[config.mk]
export PLATFORM = asap7
export DESIGN_NAME = btn_conditioner
export DESIGN_NICKNAME = d
export VERILOG_FILES = /design/src/rtl/btn_conditioner.sv
export SDC_FILE = /design/constraint.sdc
export NUM_CORES = 1
export LEC_CHECK = 0
export BUFFER_PORTS_ARGS = -buffer_cell BUFx2_ASAP7_75t_R
export CAP_MARGIN = 20
export CORE_UTILIZATION = 55
export CORNER = BC
export CTS_BUF_LIST = BUFx2_ASAP7_75t_R BUFx4_ASAP7_75t_R BUFx8_ASAP7_75t_R
export CTS_CLUSTER_SIZE = 30
export DETAILED_ROUTE_END_ITERATION = 10
export PLACE_DENSITY = 0.75
export SLEW_MARGIN = 5
export SYNTH_ARGS = -nofsm -noshare
export SYNTH_HDL_FRONTEND = slang
export SYNTH_SLANG_ARGS = --single-unit
export TNS_END_PERCENT = 100
[constraint.sdc]
# times in ps, capacitances in fF
create_clock -name clk -period 240 [get_ports clk]
set_input_delay 48 -clock clk [delete_from_list [all_inputs] [get_ports clk]]
set_output_delay 48 -clock clk [all_outputs]
set_load 2 [all_outputs]
[src/rtl/btn_conditioner.sv]
// Push-button front end: 2-flop synchroniser, per-bit debounce, press/release
// pulses and a latched one-hot operation select for the calculator.
module btn_conditioner #(
    parameter int N_BTN           = 4,
    parameter int DEBOUNCE_CYCLES = 250000,
    parameter int CNT_W           = 18
) (
    input  logic             clk,
    input  logic             rst,
    input  logic [N_BTN-1:0] btn_raw,
    input  logic             op_clr,
    output logic [N_BTN-1:0] btn_level,
    output logic [N_BTN-1:0] btn_press,
    output logic [N_BTN-1:0] btn_release,
    output logic [N_BTN-1:0] op_sel
);

    localparam logic [CNT_W-1:0] CNT_MAX = CNT_W'(DEBOUNCE_CYCLES - 1);

    logic [N_BTN-1:0] sync_s1;
    logic [N_BTN-1:0] sync_s2;
    logic [CNT_W-1:0] cnt      [N_BTN];
    logic [CNT_W-1:0] cnt_next [N_BTN];
    logic [N_BTN-1:0] flip;
    logic [N_BTN-1:0] op_sel_next;
    logic             multi_press;
    logic             chord;

    // NOTE: sequential state uses non-blocking assignments so every flop
    // samples the pre-edge value of its neighbours, exactly like hardware.
    always_ff @(posedge clk) begin
        if (rst) begin
            sync_s1 <= '0;
            sync_s2 <= '0;
        end else begin
            sync_s1 <= btn_raw;
            sync_s2 <= sync_s1;
        end
    end

    // A bit flips once its synchronised input has disagreed with the accepted
    // level for DEBOUNCE_CYCLES consecutive edges; any agreement restarts.
    always_comb begin
        // NOTE: defaults first, so no path through the loop leaves a variable
        // unassigned and infers a latch.
        flip = '0;
        for (int i = 0; i < N_BTN; i++) begin
            cnt_next[i] = '0;
            if (sync_s2[i] != btn_level[i]) begin
                if (cnt[i] == CNT_MAX) begin
                    flip[i] = 1'b1;
                end else begin
                    cnt_next[i] = cnt[i] + 1'b1;
                end
            end
        end
    end

    // NOTE: the counter array is a bank of real flops, not a RAM, so it is
    // cleared by reset like any other register.
    always_ff @(posedge clk) begin
        if (rst) begin
            for (int i = 0; i < N_BTN; i++) begin
                cnt[i] <= '0;
            end
        end else begin
            for (int i = 0; i < N_BTN; i++) begin
                cnt[i] <= cnt_next[i];
            end
        end
    end

    always_ff @(posedge clk) begin
        if (rst) begin
            btn_level   <= '0;
            btn_press   <= '0;
            btn_release <= '0;
        end else begin
            btn_level   <= btn_level ^ flip;
            btn_press   <= flip & ~btn_level;
            btn_release <= flip & btn_level;
        end
    end

    // The registered press pulse is judged against the level already showing
    // it, so "other bits held" means level bits outside the pressed one.
    always_comb begin
        multi_press = |(btn_press & (btn_press - N_BTN'(1)));
        chord       = |(btn_level & ~btn_press);
        op_sel_next = op_sel;
        if (op_clr) begin
            op_sel_next = '0;
        end else if (multi_press) begin
            op_sel_next = '0;
        end else if (|btn_press) begin
            if (chord) begin
                op_sel_next = '0;
            end else if (op_sel == btn_press) begin
                op_sel_next = '0;
            end else begin
                op_sel_next = btn_press;
            end
        end
    end

    always_ff @(posedge clk) begin
        if (rst) begin
            op_sel <= '0;
        end else begin
            op_sel <= op_sel_next;
        end
    end

endmodule

# Word level (Yosys, flattened, before mapping)

Memories as Yosys holds them, arrays and structs flattened.
Cells that the tools add are included.

Word-level logic and storage cells: 60
Memories: 1
Bits in latches: 0
Memory bits (read-only): 0
Register bits after elaboration: 24
Memory bits (writable): 72
Output and inout port bits: 16

Reductions and logical operators: 3
Multiplexer cells: 25
Add/subtract/negate cells: 5
$lt $le $gt $ge: 0
Shift operators: 0
Bitwise gates (word level): 11
Eq/ne operators: 9
Div/mod/pow operators: 0
Multipliers: 0

Memories:

| memory | depth | width | read ports | clocked after memory_dff | wr ports | RTL line | RTL |
|---|---|---|---|---|---|---|---|
| cnt    | 4     | 18    | 4          | 0                        | 4        | 22       | `logic [CNT_W-1:0] cnt [N_BTN];` |

Operator list:

| cell                                             | number |
|---|---|
| 2-to-1 mux 18 bit                                | 12 |
| adder 18 x 1 -> 18 bit, second input constant    | 4 |
| == test 18 bit, second input constant            | 4 |
| AND 4 bit                                        | 4 |
| 2-to-1 mux 1 bit                                 | 11 |
| 2-to-1 mux 4 bit                                 | 2 |
| inverter 4 bit                                   | 2 |
| OR reduction 4 bit                               | 2 |
| OR reduction 6 bit                               | 1 |
| == test 4 bit                                    | 1 |
| != test 1 bit                                    | 4 |
| OR 1 bit                                         | 4 |
| subtractor 4 x 1 -> 4 bit, second input constant | 1 |
| XOR 4 bit                                        | 1 |

# Longest topological paths before layout

Gate-level depths: netlist (run 1).

Depth in word-level cells: 4
Gate-level depth with buffers: 7
Mapped depth without buffers: 4

# Worst setup path after synthesis (run 1)

No wires, ideal clock.

Path type: reg-to-reg
From: memory cnt[2][0]
To: memory cnt[2][10]
Buffers on the path: 1
Cell stages (with the launch flop): 6
Path slack: 47.9 ps
Required time: 225.0 ps
Period minus slack after synthesis: 192.1 ps
Arrival: 177.0 ps
Path through: DFFHQNx1 -> OR4x1 -> BUFx2 -> OR4x1 -> XOR2x2 -> AND2x2

RTL lines:

| element     | RTL line |
|---|---|
| from (decl) | 22 |

==> results.yml, run 1 <==
worst_setup_path:
  cp_top_family: "simple AND/OR/NAND/NOR gates"
  critPathLaunchType: "register"
  worstPathRequired_ps: 277
  crit_slowest_cell: "OR5x1"
  crit_fanout: 8
  critPathMaxStageDelay_ps: 56
  crit_chain: "OR5x1, OR4x1, BUFx3, NOR3x1"
  reg2reg_slack_ps: 34
  endpoint_kind: "register"
  path_class: "register to register"
  crit_start: "cnt[3][7]"
  rr_worst_depth: 4
  arrival_ps: 243
  r2r-start: "cnt[3][7]"
  regToRegEndpoint: "btn_release[3]"
  worst-path-buf-inv: 1
sta:
  final.setup.worst_slack_ps: 33.7
  finClkSkew_ps: 3.50
  fmax_mhz: 4850
  slew_headroom_pct: 70.2
  layout_min_cycle_time_ps: 206
  slew_violations: 0
  finalCritPeriodShare_pct: 85.9
  finalHoldViolCount: 0
  fin_setup_tns_ps: 0
  setup_violations: 0
  rsz0062_at_grt: "no"
  tightestPinTransition_ps: 95.5
cts:
  root_buffer: "BUFx4"
  clock_tree.htree_level_count: 3
  post-cts-setup-buffers: 0
  cts_num_sinks: 96
  cts_buffer_depth: 2
  clk_pin_slew_ps: 22
  numCtsBuffers: 9
  cts_tree: "built"
  ctsHoldBuffers: 0
  insertion_delay_ps: 49
  ctsResizeCount: 0
pwr:
  seq_power_share_pct: 62.4
  ir_drop_v: 0.00649
  switching_power_uw: 233
  switching_share_pct: 24.1
  p_leak_nw: 42.2
  p_int_uw: 735
  pwr_density_cell_mw_per_mm2: 13300
  clockPowerShare_pct: 35.6
  pwr-share-comb_pct: 2.0
synthesis:
  ys_types: 33
  ys_warn_count: 1
  ys_top_cells_by_area: "DFFHQNx1, AND4x1, OR4x1, AND3x1, OR3x1"
  ys_seq_area_share_pct: 40.7
  syn_nets: 505
  yosys.area.top_type: "DFFHQNx1"
  synthCells: 498
  ys_ff_latch: 96
  syn_area_um2: 68.8
  netlist.area_leader.share_pct: 40.7
  syn_avg_cell_area_um2: 0.138
drt:
  avgViaCountPerCell: 7.34
  firstDrtPassIters: 4
  totalWireLength_um: 1090
  wl_per_cell_um: 1.82
  drtIter0Drc: 109
  drcViolationCount: 0
  ant_nets: 0
  vias: 4399
layout:
  diodes: 0
  final_cell_area_um2: 72.6
  drive_gt1_share_pct: 24.6
  final_core_util_pct: 59.0
  area_growth_syn_to_layout_pct: 5.47
  final_cells: 599
  num-fill-cells: 615
  fin_nets: 519
placement:
  placedCellCount: 583
  post_dp_cell_area_um2: 71.0
  gp_congestion: 0.547
  place_ws_ps: 33.8
  port_buffers: 22
  dpl.hpwl_um: 790
status:
  status: "finished clean"
min_path:
  holdPathStages: 2
  hold_end: "sync_s1[1]"
  hold_path.class: "input pin to register"
  hold_start: "btn_raw[1]"
die:
  rows: 41
  dieArea_um2: 174
  chipWidth_um: 13.2
  floorplan.initialDensity_pct: 55.9
  die_h_um: 13.2
  core_um2: 123
  io_pins: 23
global_route:
  grt-ovfl-total: 0
  grt.total_usage_pct: 7.77
  grt_first_pass_wirelength_um: 1840
  grt_max_degree: 19
  grt_pass1_vias: 4084
flow_run:
  cap_violations: 0
[kinds of logic after synthesis]
group	share of synthesized area [%]
AOI/OAI and AO/OA	11.6
xor gates and xnor gates	5.13
buffers and inverters	6.88
DFF	40.7
and+or+nand+nor	35.7
[state kept, by name, indices dropped and copies added, names as in the netlist]
name         count
sync_s2          4
op_sel           4
sync_s1          4
btn_press        4
btn_level        4
btn_release      4
cnt             72
[layer usage]
metal / wire, µm / vias to the layer above / GRT usage, %
M6: 0 / 0 / 0
M4: 62 / 23 / 1.85
M3: 551 / 171 / 15.7
M5: 23 / 0 / 2.44
M7: 0 / - / 0
M1: - / 1823 / -
M2: 453 / 2382 / 17.9
[cells in the mapped netlist, drive strengths merged]
cell type,instances
AO31,8
AND5,9
OA222,1
INV,52
OA21,1
OAI21,20
OR2,10
XOR2,16
DFFHQN,96
OR3,30
BUF,26
OA31,2
NOR3,10
OR5,9
OA211,9
AO21,6
AND4,45
AND3,37
AND2,14
XNOR2,6
NAND3,4
OR4,31
AOI21,3
AO32,4
NAND2,26
NOR2,19
AOI211,4
[power groups by stage]
stage / clock network [mW] / logic (mW) / registers (mW)
floorplan: 0 / 0.0168 / 0.628
global placement: 0 / 0.0193 / 0.628
detailed placement: 0 / 0.0195 / 0.628
CTS: 0.348 / 0.0195 / 0.604
global route: 0.365 / 0.0203 / 0.604
finish: 0.344 / 0.0194 / 0.604
[cell type report]
cell class	count	area [µm²]	area share, %
Clock buffer	10	1.09	1.51
Clock inverter	6	0.525	0.723
Inverter	52	2.27	3.13
Multi-Input combinational cell	324	36.1	49.7
Sequential cell	96	28.0	38.6
Tap cell	82	2.39	3.29
Timing Repair Buffer	29	2.22	3.05
[through the flow]
step	power [mW]	hold slack, ps
5_1_grt	0.989	6.09
3_5_place_dp	0.648	33.1
6_report	0.968	8.87
2_1_floorplan	0.645	32.8
3_3_place_gp	0.648	33.2
4_1_cts	0.971	7.64
[layout by cell type, fill, tap and decap left out, types with 5 or more instances in the layout]
| cell type | count |
|---|---|
| AND2x2 | 14 |
| AND3x1 | 30 |
| AND3x2 | 7 |
| AND4x1 | 40 |
| AND4x2 | 5 |
| AND5x1 | 9 |
| AO21x1 | 6 |
| AO31x2 | 8 |
| BUFx2 | 22 |
| BUFx3 | 7 |
| BUFx4 | 9 |
| DFFHQNx1 | 96 |
| INVx1 | 52 |
| NAND2x1 | 26 |
| NOR2x1 | 19 |
| NOR3x1 | 7 |
| OA211x2 | 9 |
| OAI21x1 | 20 |
| OR2x2 | 10 |
| OR3x1 | 30 |
| OR4x1 | 31 |
| OR5x1 | 9 |
| XNOR2x2 | 6 |
| XOR2x2 | 16 |
[worst reg2reg max path: stages, from the launching register on]
cell and delay, ps:
DFFHQNx1 48, OR5x1 56, OR4x1 50, BUFx3 26, NOR3x1 13
[worst max-delay path by stage]
| stage | to | slack [ps] | cells past startpoint |
|---|---|---|---|
| after detailed placement | cnt[2][13] | 34 | 5 |
| after global routing | btn_release[3] | 28 | 4 |
| final | btn_release[3] | 34 | 4 |
| after floorplan | cnt[2][10] | 48 | 5 |
| after CTS | btn_release[3] | 33 | 4 |
| after global placement | cnt[1][9] | 35 | 4 |
(Power assumes the default switching activity.)
==> run 2, diff against run 1 <==
--- a/config.mk
+++ b/config.mk
@@ -12,7 +12,8 @@
 export CTS_BUF_LIST = BUFx2_ASAP7_75t_R BUFx4_ASAP7_75t_R BUFx8_ASAP7_75t_R
 export CTS_CLUSTER_SIZE = 30
 export DETAILED_ROUTE_END_ITERATION = 10
-export PLACE_DENSITY = 0.75
+export PLACE_DENSITY = 0.81
+export REMOVE_ABC_BUFFERS = 1
 export SLEW_MARGIN = 5
 export SYNTH_ARGS = -nofsm -noshare
 export SYNTH_HDL_FRONTEND = slang
==> results.yml, run 2 (synthesis gave the netlist of run 1 again) <==
layout:
  num-fill-cells: 580
  fin_nets: 518
  final_cell_mix: "DFFHQNx1, INVx1, AND4x1"
  final_common_cell: "DFFHQNx1"
  diodes: 0
  multiInputGateArea_um2: 36.1
  area_growth_syn_to_layout_pct: 5.23
  drive_gt1_share_pct: 24.4
  seqCellArea_um2: 28.0
  final_cell_area_um2: 72.4
  largest_register_ff_count: 72
  regMostFlops: "cnt"
worst_setup_path:
  endpoint_kind: "register"
  crit_fanout: 11
  critPathLaunchType: "register"
  worst-path-stages: 4
  worstPathRequired_ps: 282
  rr_worst_depth: 4
  path_class: "register to register"
  arrival_ps: 253
  critPathMaxStageDelay_ps: 56
  crit_chain: "OR4x1, NOR3x1, XNOR2x2, AND3x2"
  crit_slowest_cell: "OR4x1"
  cp_top_family: "simple AND/OR/NAND/NOR gates"
  worst-path-buf-inv: 0
die:
  floorplan.initialDensity_pct: 55.9
  rows: 41
  die_h_um: 13.2
  core_um2: 123
  io_pins: 23
  dieArea_um2: 174
  chipWidth_um: 13.2
drt:
  totalWireLength_um: 1060
  firstDrtPassIters: 3
  drtIter0Drc: 114
  wl_per_cell_um: 1.77
  avgViaCountPerCell: 7.41
  drcViolationCount: 0
  ant_nets: 0
  vias: 4429
placement:
  gp_congestion: 0.528
  place_ws_ps: 27.5
  port_buffers: 22
  dpl.hpwl_um: 759
  post_dp_cell_area_um2: 70.9
status:
  status: "finished clean"
sta:
  layout_min_cycle_time_ps: 212
  finClkSkew_ps: 3.54
  setup_violations: 0
  tightestPinTransition_ps: 95.8
  slew_violations: 0
  fmax_mhz: 4730
  fin_setup_tns_ps: 0
  finalCritPeriodShare_pct: 88.2
  final.setup.worst_slack_ps: 28.4
  finalHoldViolCount: 0
  rsz0062_at_grt: "no"
  slew_headroom_pct: 70.1
cts:
  ctsResizeCount: 0
  cts_buffer_depth: 2
  ctsHoldBuffers: 0
  clock_tree.htree_level_count: 3
  clk_pin_slew_ps: 21
  cts_tree: "built"
  numCtsBuffers: 9
  post-cts-setup-buffers: 0
  cts_num_sinks: 96
  insertion_delay_ps: 49
  root_buffer: "BUFx4"
pwr:
  ir_drop_v: 0.00742
  pwr_density_cell_mw_per_mm2: 13200
  p_leak_nw: 42.0
global_route:
  grt_pass1_vias: 4060
  grt_max_degree: 19
  grt.total_usage_pct: 7.53
  grt_first_pass_wirelength_um: 1800
  grt-ovfl-total: 0
min_path:
  holdPathStages: 2
  hold_path.class: "input pin to register"
flow_run:
  cap_violations: 0
==> run 2: path summary, 6_finish.rpt <==
check / startpoint / end / slack (ps)
hold reg to reg: sync_s1[0] / sync_s2[0] / 31
setup / recovery: cnt[1][0] / cnt[1][10] / 28
setup reg to reg: cnt[1][0] / cnt[1][10] / 28
hold / removal: btn_raw[3] / sync_s1[3] / 10
==> run 2: metrics by stage <==
step                hold WS [ps]  power (mW)  utilization [%]  instances
global placement            32.9       0.648             57.6        582
finish                      9.56       0.954             58.8        598
global route                7.41       0.974             58.8        598
detailed placement          33.2       0.648             57.6        582
floorplan                   32.4       0.640                -        472
CTS                         8.83       0.957             58.8        598
==> run 2: layout make-up <==
cell class                      instances  share of cell area (%)
Clock buffer                           11                    1.61
Clock inverter                          5                   0.523
Inverter                               52                    3.14
Multi-Input combinational cell        324                    49.8
Sequential cell                        96                    38.6
Tap cell                               82                    3.30
Timing Repair Buffer                   28                    2.94
==> run 2: power by group <==
group | switching [mW] | total, mW | internal (mW)
Combinational | 0.0110 | 0.0190 | 0.00804
Clock | 0.206 | 0.330 | 0.125
Sequential | 0.00317 | 0.604 | 0.601
==> run 2: per-layer routing <==
layer	up-vias	track usage, %	wire length [µm]
M1	1822	-	-
M2	2395	17.2	445
M7	-	0	0
M4	17	2.15	61
M5	0	1.97	19
M3	195	15.4	531
M6	0	0	0
